## src/rtl/lms_weight_update_ctrl.sv

```systemverilog
// LMS weight-update sequencer: walks every array element, feeds (x[k], e, mu)
// to one shared update unit and accumulates the returned update into the
// local weight file with 18-bit saturation on I and Q independently.
module lms_weight_update_ctrl #(
  parameter int NUM_ELEM = 4,
  parameter int AW       = 2
) (
  input  logic          clk,
  input  logic          rst_n,
  input  logic          cfg_mu_we,
  input  logic [17:0]   cfg_mu,
  input  logic          clr_w,
  input  logic          start,
  input  logic [17:0]   err_i,
  input  logic [17:0]   err_q,
  output logic [AW-1:0] x_addr,
  input  logic [17:0]   x_i,
  input  logic [17:0]   x_q,
  output logic [17:0]   upd_xi,
  output logic [17:0]   upd_xq,
  output logic [17:0]   upd_ei,
  output logic [17:0]   upd_eq,
  output logic [17:0]   upd_mu,
  input  logic [17:0]   upd_i,
  input  logic [17:0]   upd_q,
  input  logic [AW-1:0] w_rd_addr,
  output logic [17:0]   w_rd_i,
  output logic [17:0]   w_rd_q,
  output logic          busy,
  output logic          done
);

  typedef enum logic [2:0] {
    IDLE  = 3'd0,
    FETCH = 3'd1,
    CAPT  = 3'd2,
    ACCUM = 3'd3,
    DONE  = 3'd4
  } state_t;

  localparam logic [AW-1:0] LAST = AW'(NUM_ELEM - 1);

  state_t        state;
  state_t        state_nxt;
  logic [AW-1:0] k;
  logic [17:0]   mu_shadow;
  logic [17:0]   mu_act;
  logic [17:0]   e_i_r;
  logic [17:0]   e_q_r;
  logic [17:0]   x_i_r;
  logic [17:0]   x_q_r;
  logic [17:0]   w_i [NUM_ELEM];
  logic [17:0]   w_q [NUM_ELEM];
  logic          start_acc;

  // Signed 18-bit add clamped to [-131072, 131071]; overflow shows as the
  // two top bits of the 19-bit sum disagreeing.
  function automatic logic [17:0] sat18(input logic [17:0] a, input logic [17:0] b);
    logic [18:0] s;
    s = {a[17], a} + {b[17], b};
    if (s[18] != s[17]) begin
      return s[18] ? 18'h20000 : 18'h1FFFF;
    end
    return s[17:0];
  endfunction

  assign start_acc = (state == IDLE) && start;

  // State register
  always_ff @(posedge clk or negedge rst_n) begin
    if (!rst_n) state <= IDLE;
    else        state <= state_nxt;
  end

  // Next-state and status outputs
  always_comb begin
    state_nxt = state;
    busy      = 1'b1;
    done      = 1'b0;
    case (state)
      IDLE: begin
        busy = 1'b0;
        if (start) state_nxt = FETCH;
      end
      FETCH: state_nxt = CAPT;
      CAPT:  state_nxt = ACCUM;
      ACCUM: state_nxt = (k == LAST) ? DONE : FETCH;
      DONE: begin
        done      = 1'b1;
        state_nxt = IDLE;
      end
      default: begin
        busy      = 1'b0;
        state_nxt = IDLE;
      end
    endcase
  end

  // mu shadow is writable at any time; it only reaches the unit on a start
  always_ff @(posedge clk or negedge rst_n) begin
    if (!rst_n)         mu_shadow <= '0;
    else if (cfg_mu_we) mu_shadow <= cfg_mu;
  end

  // Per-pass operands and element index
  always_ff @(posedge clk or negedge rst_n) begin
    if (!rst_n) begin
      k      <= '0;
      mu_act <= '0;
      e_i_r  <= '0;
      e_q_r  <= '0;
      x_i_r  <= '0;
      x_q_r  <= '0;
    end else begin
      if (start_acc) begin
        k      <= '0;
        mu_act <= mu_shadow;
        e_i_r  <= err_i;
        e_q_r  <= err_q;
      end
      if (state == CAPT) begin
        x_i_r <= x_i;
        x_q_r <= x_q;
      end
      if (state == ACCUM && k != LAST) k <= k + 1'b1;
    end
  end

  // Weight file: clear in IDLE (start wins), saturating accumulate in ACCUM
  always_ff @(posedge clk or negedge rst_n) begin
    if (!rst_n) begin
      for (int j = 0; j < NUM_ELEM; j++) begin
        w_i[j] <= '0;
        w_q[j] <= '0;
      end
    end else if (state == IDLE && clr_w && !start) begin
      for (int j = 0; j < NUM_ELEM; j++) begin
        w_i[j] <= '0;
        w_q[j] <= '0;
      end
    end else if (state == ACCUM) begin
      w_i[k] <= sat18(w_i[k], upd_i);
      w_q[k] <= sat18(w_q[k], upd_q);
    end
  end

  // k is only reloaded on start and stays put after the last element,
  // so it is exactly the address the sample buffer should see.
  assign x_addr = k;
  assign upd_xi = x_i_r;
  assign upd_xq = x_q_r;
  assign upd_ei = e_i_r;
  assign upd_eq = e_q_r;
  assign upd_mu = mu_act;
  assign w_rd_i = w_i[w_rd_addr];
  assign w_rd_q = w_q[w_rd_addr];

endmodule

```

## config.mk

```make
export PLATFORM = asap7
export DESIGN_NAME = lms_weight_update_ctrl
export DESIGN_NICKNAME = d
export VERILOG_FILES = /design/src/rtl/lms_weight_update_ctrl.sv
export SDC_FILE = /design/constraint.sdc
export NUM_CORES = 1
export LEC_CHECK = 0
export BUFFER_PORTS_ARGS = -buffer_cell BUFx2_ASAP7_75t_R
export CORE_ASPECT_RATIO = 0.7
export CORE_MARGIN = 1.2
export CORE_UTILIZATION = 51
export CORNER = WC
export CTS_CLUSTER_DIAMETER = 15
export CTS_CLUSTER_SIZE = 14
export DETAILED_ROUTE_END_ITERATION = 8
export PLACE_DENSITY = 0.74
export SYNTH_ARGS = -nofsm -noshare
export SYNTH_HDL_FRONTEND = slang
export SYNTH_SLANG_ARGS = --single-unit
```

## constraint.sdc

```tcl
# times in ps, capacitances in fF
create_clock -name clk -period 1477 [get_ports clk]
set_input_delay 73.85 -clock clk [delete_from_list [all_inputs] [get_ports clk]]
set_output_delay 73.85 -clock clk [all_outputs]
set_load 2 [all_outputs]
```

==> flow_metrics.env, run 1 <==
export IMPL_grt_pass1_vias=16900
export IMPL_synthFlopType="DFFASRHQNx1"
export IMPL_fin_crit_sh_pct=79.2
export IMPL_total_power_mw=1.24
export IMPL_cts_tree="built"
export IMPL_clock_sinks=257
export IMPL_synth_async_sr_flop_share_pct=100
export IMPL_cp_max_fo=58
export IMPL_worst_slew_pin_slew_ps=303
export IMPL_synth_seq_cells=257
export IMPL_grt_ovfl_total=0
export IMPL_area_delta_synth_final_pct=20.3
export IMPL_die_y_um=20.2
export IMPL_drtIter0Drc=546
export IMPL_m3_length_um=2820
export IMPL_clock_skew_ps=14.9
export IMPL_cts_made_buffers=22
export IMPL_rr_worst_depth=17
export IMPL_start_util_pct=51.7
export IMPL_slew_headroom_pct=5.24
export IMPL_avgSynthCellArea_um2=0.134
export IMPL_yosysSeqAreaShare_pct=42.4
export IMPL_worstSetupPathType="flop to flop"
export IMPL_placed_cells=2300
export IMPL_routed_wl_um=6000
export IMPL_portBuffers=262
export IMPL_finish_utilization_pct=62.2
export IMPL_detail_route_first_pass_iterations=4
export IMPL_outcome="completed"
export IMPL_syn_area_um2=230
export IMPL_globalRouteTotalUtil_pct=12.6
export IMPL_crit_arrival_ps=1282
export IMPL_cp_startpoint="x_addr[0]$_DFFE_PN0P_"
export IMPL_clk_pin_slew_ps=19
export IMPL_syn_inst=1710
export IMPL_antenna_cells=0
export IMPL_grt_setup_unrepaired="no"
export IMPL_cp_endpoint="w_q[7]$_DFFE_PN0P_"
export IMPL_finalHoldViolations=0
export IMPL_most_common_layout_cells="BUFx2, AO21x1, DFFASRHQNx1, TIEHIx1, INVx1"
export IMPL_hold_buffers=147
export IMPL_rr_endpoint="w_q[7]$_DFFE_PN0P_"
export IMPL_peakVddDrop_uv=2040
export IMPL_finalSetupViolCount=0
export IMPL_highest_layer="M7"
export IMPL_ant_nets=0
export IMPL_critical_path_startpoint_type="flop"
export IMPL_wl_per_cell_um=2.43
export IMPL_power_density_nw_per_um2=4490
export IMPL_ff2ff_setup_slack_ps=307
export IMPL_cts_root_buf="BUFx8"
export IMPL_fin_crit_ps=1170
export IMPL_postCtsSetupRepairBufs=0
export IMPL_io_pins=263
export IMPL_finalNetCount=2445
export IMPL_setup_tns_final_ps=0
export IMPL_drive_above_1_share_pct=34.2
export IMPL_grt_first_pass_wirelength_um=9140
export IMPL_layout_commonest_cell="BUFx2"
export IMPL_rows=65
export IMPL_dieArea_um2=560
export IMPL_yosysUniqueCellTypes=40
export IMPL_hold_class="input port to asynchronous set/reset pin"
export IMPL_vias=18800
export IMPL_cts_max_level=1
export IMPL_core_um2=444
export IMPL_leakagePower_nw=2590
export IMPL_m2_length_um=1960
export IMPL_cts_buffer_depth=3
export IMPL_clk_latency_ps=134
export IMPL_remaining_drc_errors=0
export IMPL_viasPerCell=7.61
export IMPL_fmax_ghz=0.855
export IMPL_rr_startpoint="x_addr[0]$_DFFE_PN0P_"
export IMPL_gp_congestion=0.600
export IMPL_yosys_warnings=1
export IMPL_dpl_cell_area_um2=258
export IMPL_stdcell_count=2471
export IMPL_final_area_um2=277
export IMPL_grt_max_degree=93
export IMPL_wl_m4_um=859
export IMPL_cts_repair_resized=0
export IMPL_drv_cap=0
export IMPL_die_x_um=27.8
export IMPL_hpwl_um=4030
export IMPL_slew_viol_final=0
export IMPL_fillers=2323
export IMPL_crit_required_ps=1589
export IMPL_endpoint_kind="flop"
## cells by family after synthesis
group	share of synthesized area, %
adders and majority gates	2.69
AOI/OAI and AO/OA	26.3
and+or+nand+nor	16.5
DFF	42.4
xor gates and xnor gates	3.84
other	0.0190
buffers and inverters	8.27
## critical path, stage by stage, from the launching register on
cell and delay (ps):
DFFASRHQNx1 93, BUFx5 86, NAND2x1 27, OA211x2 67, OA33x2 59, OA211x2 65, OA21x2 46, OA21x2 45
OA211x2 54, AO221x1 49, OA211x2 60, MAJx2 47, MAJx2 44, INVx1 22, FAx1 162, AND2x2 96
AO21x1 54, AO22x1 47
## report_power, final
| part | internal (mW) | total [mW] | switching (mW) |
|---|---|---|---|
| Clock | 0.0758 | 0.136 | 0.0601 |
| Combinational | 0.386 | 0.802 | 0.414 |
| Sequential | 0.254 | 0.303 | 0.0487 |
| Total | 0.716 | 1.24 | 0.523 |
## flip-flops by register name, summed over array words and instances, names as in the netlist
signal / flops
upd_xq: 18
upd_ei: 18
upd_xi: 18
x_addr: 2
mu_shadow: 18
upd_mu: 18
w_q: 72
state: 3
w_i: 72
upd_eq: 18
## per-layer routing
layer	global-route usage, %	vias to the layer above
M1	-	6650
M2	30.0	10200
M3	24.9	1639
M4	3.02	324
M5	3.93	6
M6	0	2
M7	0	-
## synth_stat cells, drive strengths merged, types with 5 or more instances
cell type / count / area [um2]
AO21: 288 / 25.2
DFFASRHQN: 257 / 97.4
INV: 226 / 9.91
BUF: 119 / 9.10
NAND2: 118 / 10.3
NOR2: 117 / 10.2
AND3: 108 / 9.45
OA211: 87 / 10.1
OA21: 78 / 7.96
OAI21: 44 / 5.13
MAJ: 41 / 5.38
AND2: 39 / 3.41
XOR2: 34 / 5.45
AO22: 26 / 3.41
OAI22: 26 / 3.79
OR3: 26 / 2.27
XNOR2: 21 / 3.38
OR2: 15 / 1.31
AO221: 6 / 0.875
AOI21: 6 / 0.700
AO31: 5 / 1.17
## worst min path at each step
stage / endpoint / slack [ps] / start
after floorplan: mu_shadow[0]$_DFFE_PN0P_ / 46 / rst_n
after global placement: w_i[8]$_DFFE_PN0P_ / 84 / w_i[8]$_DFFE_PN0P_
after detailed placement: w_i[8]$_DFFE_PN0P_ / 84 / w_i[8]$_DFFE_PN0P_
after CTS: w_q[65]$_DFFE_PN0P_ / 4 / rst_n
after global routing: w_q[65]$_DFFE_PN0P_ / 3 / rst_n
final: w_q[65]$_DFFE_PN0P_ / 6 / rst_n
## layout make-up
| type | count | area (um2) | share of cell area [%] |
|---|---|---|---|
| well taps | 163 | 4.75 | 1.72 |
| clock buffers | 22 | 6.62 | 2.39 |
| tie cells | 257 | 11.2 | 4.06 |
| multi-input cells | 1107 | 113 | 41.0 |
| inverters | 226 | 9.93 | 3.59 |
| clock inverters | 2 | 0.729 | 0.264 |
| flip-flops and latches | 257 | 97.4 | 35.2 |
| repair buffers | 437 | 32.4 | 11.7 |
## metrics by stage
stage | hold WS, ps | worst slack, ps
6_report | 5.92 | 307
5_1_grt | 2.79 | 289
4_1_cts | 3.97 | 328
3_5_place_dp | 84.0 | 345
3_3_place_gp | 83.9 | 366
2_1_floorplan | 45.6 | 482
Note: power is estimated with default switching activity, not from simulation.
==> run 2: changes to the inputs <==
--- a/config.mk
+++ b/config.mk
@@ -5,6 +5,7 @@
 export SDC_FILE = /design/constraint.sdc
 export NUM_CORES = 1
 export LEC_CHECK = 0
+export ABC_AREA = 1
 export BUFFER_PORTS_ARGS = -buffer_cell BUFx2_ASAP7_75t_R
 export CORE_ASPECT_RATIO = 0.7
 export CORE_MARGIN = 1.2
==> constraint.sdc (replaced) <==
# times in ps, capacitances in fF
create_clock -name clk -period 1200 [get_ports clk]
set_input_delay 60 -clock clk [delete_from_list [all_inputs] [get_ports clk]]
set_output_delay 60 -clock clk [all_outputs]
set_load 2 [all_outputs]
==> run 2 against run 1 <==
  * Maximum frequency grew 4.6%
  * First-iteration DRC count shrank 10%
  * Critical path type unchanged
  * Via count shrank 1.8%
  * Wire length is essentially flat
  * Core utilization shrank 0.29 points
  * Critical path depth grew 2
  * Synthesized cell count grew 4.5%
  * Die area grew 1.4%
  * Global-route usage shrank 0.21 points
  * Cell area grew 0.16%
  * Area after synthesis grew 1.6%
  * Sequential power grew 18%
==> flow_metrics.env, run 2 <==
export IMPL_yosys_area_top_type="DFFASRHQNx1"
export IMPL_routed_wl_um=6000
export IMPL_layout_commonest_cell="BUFx2"
export IMPL_synthTopCellsByArea="DFFASRHQNx1, AO21x1, NAND2x1"
export IMPL_finalSetupViolCount=0
export IMPL_cts_buffer_depth=3
export IMPL_largestRegisters="w_i: 72 flops, w_q: 72 flops"
export IMPL_io_pins=263
export IMPL_fmax_ghz=0.894
export IMPL_wl_m4_um=822
export IMPL_core_um2=447
export IMPL_wl_per_cell_um=2.39
export IMPL_cts_made_buffers=22
export IMPL_synthFlopType="DFFASRHQNx1"
export IMPL_m2_length_um=2030
export IMPL_die_y_um=20.3
export IMPL_synth_top_cell_area_share_pct=41.7
export IMPL_synth_seq_cells=257
export IMPL_remaining_drc_errors=0
export IMPL_grt_first_pass_wirelength_um=9110
export IMPL_start_util_pct=52.2
export IMPL_portBuffers=262
export IMPL_peakVddDrop_uv=1720
export IMPL_cts_root_buf="BUFx8"
export IMPL_ant_nets=0
export IMPL_synth_most_common_cell="INVx1"
export IMPL_rows=65
export IMPL_die_x_um=28.0
export IMPL_drtIter0Drc=490
export IMPL_grt_max_degree=93
export IMPL_antenna_cells=0
export IMPL_p_seq_share_pct=26.2
export IMPL_outcome="completed"
export IMPL_cts_tree="built"
export IMPL_holdWs_ps=4.08
export IMPL_drive_above_1_share_pct=25.8
export IMPL_p_sw_share_pct=47.1
export IMPL_finalHoldViolations=0
export IMPL_yosysUniqueCellTypes=39
export IMPL_fin_crit_sh_pct=93.2
export IMPL_avgSynthCellArea_um2=0.131
export IMPL_p_comb_share_pct=61.6
export IMPL_viasPerCell=7.34
export IMPL_clock_sinks=257
export IMPL_worstSetupPathType="flop to flop"
export IMPL_worst_slew_pin_slew_ps=271
export IMPL_yosys_warnings=1
export IMPL_detail_route_first_pass_iterations=4
export IMPL_final_area_um2=277
export IMPL_total_power_mw=1.36
export IMPL_power_frac_clock_pct=12.2
export IMPL_cts_max_level=1
export IMPL_grt_ovfl_total=0
export IMPL_hold_class="input port to flop"
export IMPL_syn_inst=1787
export IMPL_globalRouteTotalUtil_pct=12.4
export IMPL_clk_latency_ps=133
export IMPL_area_delta_synth_final_pct=18.6
export IMPL_crit_required_ps=1297
export IMPL_finalNetCount=2488
export IMPL_slew_viol_final=0
export IMPL_clock_skew_ps=14.0
export IMPL_dieArea_um2=568
export IMPL_setup_tns_final_ps=0
export IMPL_finish_utilization_pct=61.9
export IMPL_p_sw_mw=0.642
export IMPL_grt_pass1_vias=16900
export IMPL_fin_crit_ps=1119
export IMPL_power_density_nw_per_um2=4920
export IMPL_slew_headroom_pct=15.3
export IMPL_syn_area_um2=234
export IMPL_crit_arrival_ps=1216
export IMPL_cp_max_fo=23
export IMPL_leakagePower_nw=2550
export IMPL_yosysSeqAreaShare_pct=41.7
export IMPL_synth_async_sr_flop_share_pct=100
export IMPL_m3_length_um=2770
export IMPL_hpwl_um=4210
export IMPL_critical_path_startpoint_type="flop"
export IMPL_gp_congestion=0.606
export IMPL_endpoint_kind="flop"
export IMPL_vias=18500
export IMPL_dpl_cell_area_um2=259
export IMPL_synth_commonest_cells="INVx1, DFFASRHQNx1, AO21x1"
export IMPL_clk_pin_slew_ps=19
export IMPL_drv_cap=0
export IMPL_most_common_layout_cells="BUFx2, INVx1, DFFASRHQNx1, TIEHIx1, AO21x1"
export IMPL_p_int_mw=0.718
export IMPL_grt_setup_unrepaired="no"
## run 2: kinds of logic after synthesis
kind of cell	synth area share [%]
AOI/OAI and AO/OA	28.2
buffers and inverters	11.4
xor gates and xnor gates	2.34
DFF	41.7
and+or+nand+nor	15.9
adders and majority gates	0.462
other	0.0187
## run 2: final cells by class
class                      count  area [um2]
clock buffer                  22        6.62
clock inverter                 2       0.729
fill                        2349         170
tie                          257        11.2
sequential                   257        97.4
inverter                     317        14.2
timing repair buffer         440        32.6
multi-input combinational   1056         109
tap                          163        4.75
## run 2: power by group through the flow
stage | Sequential [mW] | Clock, mW | Combinational, mW
after floorplan | 0.349 | 0 | 0.714
after global placement | 0.358 | 0 | 0.816
after detailed placement | 0.359 | 0 | 0.824
after CTS | 0.356 | 0.168 | 0.834
after global routing | 0.362 | 0.175 | 0.878
final | 0.357 | 0.166 | 0.839
## run 2: worst max-delay path, cell delays in order (launching register included)
cell         delay (ps)
DFFASRHQNx1         159
BUFx2                71
NOR2x2               77
BUFx6f               78
AOI22x1              38
NAND2x1              41
NAND2x2              30
NAND2x2              25
NOR2x1               24
AOI21x1              38
OAI21x1              38
NAND2x1              37
OAI21x1              26
AOI211x1             32
FAx1                 93
NOR2x1               39
INVx1                63
BUFx2                66
AO21x1               46
AO32x1               42
## run 2: timing repair
item                      4_1_cts  5_1_grt
hold endpoints to repair      165        2
setup buffers                   0        0
hold buffers                  146        1
## run 2: final timing paths
kind / from / to / slack [ps] / cells past startpoint
max: x_addr[1]$_DFFE_PN0P_ / w_i[3]$_DFFE_PN0P_ / 81 / 19
min: x_i[7] / upd_xi[7]$_DFFE_PN0P_ / 4 / 4
max reg2reg: x_addr[1]$_DFFE_PN0P_ / w_i[3]$_DFFE_PN0P_ / 81 / 19
min reg2reg: w_i[24]$_DFFE_PN0P_ / w_i[24]$_DFFE_PN0P_ / 91 / 1
max in group asynchronous: rst_n / w_q[36]$_DFFE_PN0P_ / 943 / 5
min in group asynchronous: rst_n / upd_xi[4]$_DFFE_PN0P_ / 17 / 4
## run 2: layer usage
metal	part of all wire (%)	global-route usage [%]	up-vias
M5	6.2	3.85	0
M2	34	29.9	10000
M6	0	0	0
M4	14	3.02	284
M1	-	-	6640
M7	0	0	-
M3	46	24.0	1515
## run 2: metrics by stage
step | worst slack [ps] | std cells
4_1_cts | 90.7 | 2513
6_report | 81.2 | 2514
5_1_grt | 25.0 | 2514
3_5_place_dp | 96.8 | 2343
3_3_place_gp | 116 | 2343
2_1_floorplan | 274 | 2043
==> run 3: changes to the inputs <==
==> constraint.sdc (replaced) <==
# times in ps, capacitances in fF
create_clock -name clk -period 1095 [get_ports clk]
set_input_delay 54.75 -clock clk [delete_from_list [all_inputs] [get_ports clk]]
set_output_delay 54.75 -clock clk [all_outputs]
set_load 2 [all_outputs]
==> run 3 against run 2 <==
  * Cell area rose by 0.88%
  * Cell count rose by 1.2%
  * Global-route usage rose by 0.062 points
  * Clock skew fell by 0.94 ps
  * Critical path depth rose by 1
  * Clock power rose by 12%
  * Flip-flop and latch count did not move
  * Sequential power rose by 9.2%
  * Critical path type unchanged
==> flow_metrics.env, run 3 (synthesis results as in run 2) <==
export IMPL_grt_pass1_vias=16900
export IMPL_holdWs_ps=4.84
export IMPL_grt_ovfl_total=0
export IMPL_path_cells="INVx3 -> NOR2x1 -> BUFx5 -> AOI22x1 -> NAND2x1 -> OR2x2 -> AND2x2 -> INVx1 -> NOR2x1 -> INVx1 -> NOR2x1 -> AOI21x1 -> OAI21x1 -> AOI221x1 -> FAx1 -> NOR2x1 -> INVx2 -> AND2x2 -> AOI21x1 -> OAI22x1"
export IMPL_start_util_pct=52.2
export IMPL_core_um2=447
export IMPL_cts_root_buf="BUFx8"
export IMPL_fin_crit_ps=1045
export IMPL_clock_skew_ps=13.1
export IMPL_p_int_mw=0.795
export IMPL_slew_viol_final=0
export IMPL_fmax_ghz=0.957
export IMPL_peakVddDrop_uv=1950
export IMPL_cts_buffer_depth=3
export IMPL_wl_m4_um=885
export IMPL_layout_commonest_cell="BUFx2"
export IMPL_grt_max_degree=97
export IMPL_grt_setup_unrepaired="no"
export IMPL_finalHoldViolations=0
export IMPL_critical_path_startpoint_type="flop"
export IMPL_clk_latency_ps=131
export IMPL_clk_pin_slew_ps=19
export IMPL_grt_first_pass_wirelength_um=9170
export IMPL_crit_top_cell="NOR2x1"
export IMPL_worst_slew_pin_slew_ps=298
export IMPL_die_y_um=20.3
export IMPL_remaining_drc_errors=0
export IMPL_p_sw_share_pct=47.0
export IMPL_detail_route_first_pass_iterations=4
export IMPL_finalNetCount=2519
export IMPL_cts_made_buffers=22
export IMPL_finalSetupViolCount=0
export IMPL_cts_tree="built"
export IMPL_highest_layer="M5"
export IMPL_hpwl_um=4220
export IMPL_wl_per_cell_um=2.37
export IMPL_rows=65
export IMPL_dieArea_um2=568
export IMPL_cpMaxStageDelayCell="DFFASRHQNx1"
export IMPL_p_sw_mw=0.707
export IMPL_cp_max_fo=23
export IMPL_m3_length_um=2830
export IMPL_p_comb_share_pct=61.7
export IMPL_cpPeakStageDelay_ps=142
export IMPL_drv_cap=0
export IMPL_endpoint_kind="flop"
export IMPL_io_pins=263
export IMPL_worstSetupPathType="flop to flop"
export IMPL_routed_wl_um=6040
export IMPL_portBuffers=262
export IMPL_setup_tns_final_ps=0
export IMPL_finish_utilization_pct=62.5
export IMPL_ant_nets=0
export IMPL_drtIter0Drc=448
export IMPL_m2_length_um=2000
export IMPL_crit_arrival_ps=1125
export IMPL_leakagePower_nw=2600
export IMPL_power_density_nw_per_um2=5380
export IMPL_fillers=2316
export IMPL_die_x_um=28.0
export IMPL_outcome="completed"
export IMPL_most_common_layout_cells="BUFx2, INVx1, DFFASRHQNx1, TIEHIx1, AO21x1"
export IMPL_clock_sinks=257
export IMPL_globalRouteTotalUtil_pct=12.5
export IMPL_slew_headroom_pct=6.88
export IMPL_vias=18800
export IMPL_power_frac_clock_pct=12.3
export IMPL_stdcell_count=2545
export IMPL_gp_congestion=0.587
export IMPL_area_delta_synth_final_pct=19.7
export IMPL_crit_required_ps=1175
export IMPL_placed_cells=2342
export IMPL_hold_class="input port to flop"
export IMPL_drive_above_1_share_pct=26.8
export IMPL_antenna_cells=0
export IMPL_p_seq_share_pct=25.9
export IMPL_total_power_mw=1.50
export IMPL_viasPerCell=7.39
export IMPL_cts_max_level=1
export IMPL_fin_crit_sh_pct=95.4
export IMPL_largestRegisters="w_i: 72 flops, w_q: 72 flops"
## run 3: final timing paths
check / end / start / depth (start not counted) / slack (ps)
max: w_q[8]$_DFFE_PN0P_ / x_addr[0]$_DFFE_PN0P_ / 20 / 50
min: upd_xi[5]$_DFFE_PN0P_ / x_i[5] / 4 / 5
max reg2reg: w_q[8]$_DFFE_PN0P_ / x_addr[0]$_DFFE_PN0P_ / 20 / 50
min reg2reg: w_i[9]$_DFFE_PN0P_ / w_i[9]$_DFFE_PN0P_ / 1 / 91
max in group asynchronous: w_i[55]$_DFFE_PN0P_ / rst_n / 3 / 978
min in group asynchronous: upd_xi[6]$_DFFE_PN0P_ / rst_n / 3 / 11
## run 3: worst max-delay path, delay by kind of cell (launching register included)
kind / cells / cell delay, ps
simple gates: 8 / 307
buf+inv: 5 / 229
compound gates: 6 / 197
flops: 1 / 142
fa+ha+maj: 1 / 102
## run 3: repair_timing
action / in CTS / in global routing
endpoints found under the setup margin: 0 / 68
endpoints found under the hold margin: 166 / 8
setup buffers: 0 / 4
hold buffers: 167 / 8
## run 3: layer usage
layer  vias to the layer above  track usage (%)
M7                           -                0
M6                           0                0
M5                           0             3.36
M4                         281             3.40
M3                        1617             24.6
M2                       10200             29.7
M1                        6702                -
## run 3: layout make-up
class / count / area [um2] / share of cell area (%)
Clock buffer: 23 / 6.94 / 2.48
Clock inverter: 1 / 0.350 / 0.125
Inverter: 317 / 14.2 / 5.09
Multi-Input combinational cell: 1056 / 109 / 39.1
Sequential cell: 257 / 97.4 / 34.9
Tap cell: 163 / 4.75 / 1.70
Tie cell: 257 / 11.2 / 4.02
Timing Repair Buffer: 471 / 35.1 / 12.6
## run 3: power groups by stage
| stage | Sequential (mW) | Clock, mW | Combinational, mW |
|---|---|---|---|
| floorplan | 0.383 | 0 | 0.782 |
| CTS | 0.388 | 0.186 | 0.919 |
| finish | 0.390 | 0.186 | 0.929 |
| global route | 0.395 | 0.193 | 0.973 |
| global placement | 0.390 | 0 | 0.898 |
| detailed placement | 0.391 | 0 | 0.907 |
## run 3: stage by stage
step | setup WS, ps | instance area, um2
after global placement | 48.7 | 259
after CTS | 13.6 | 279
final | 50.3 | 279
after detailed placement | 28.3 | 259
after global routing | 9.66 | 279
after floorplan | 169 | 245
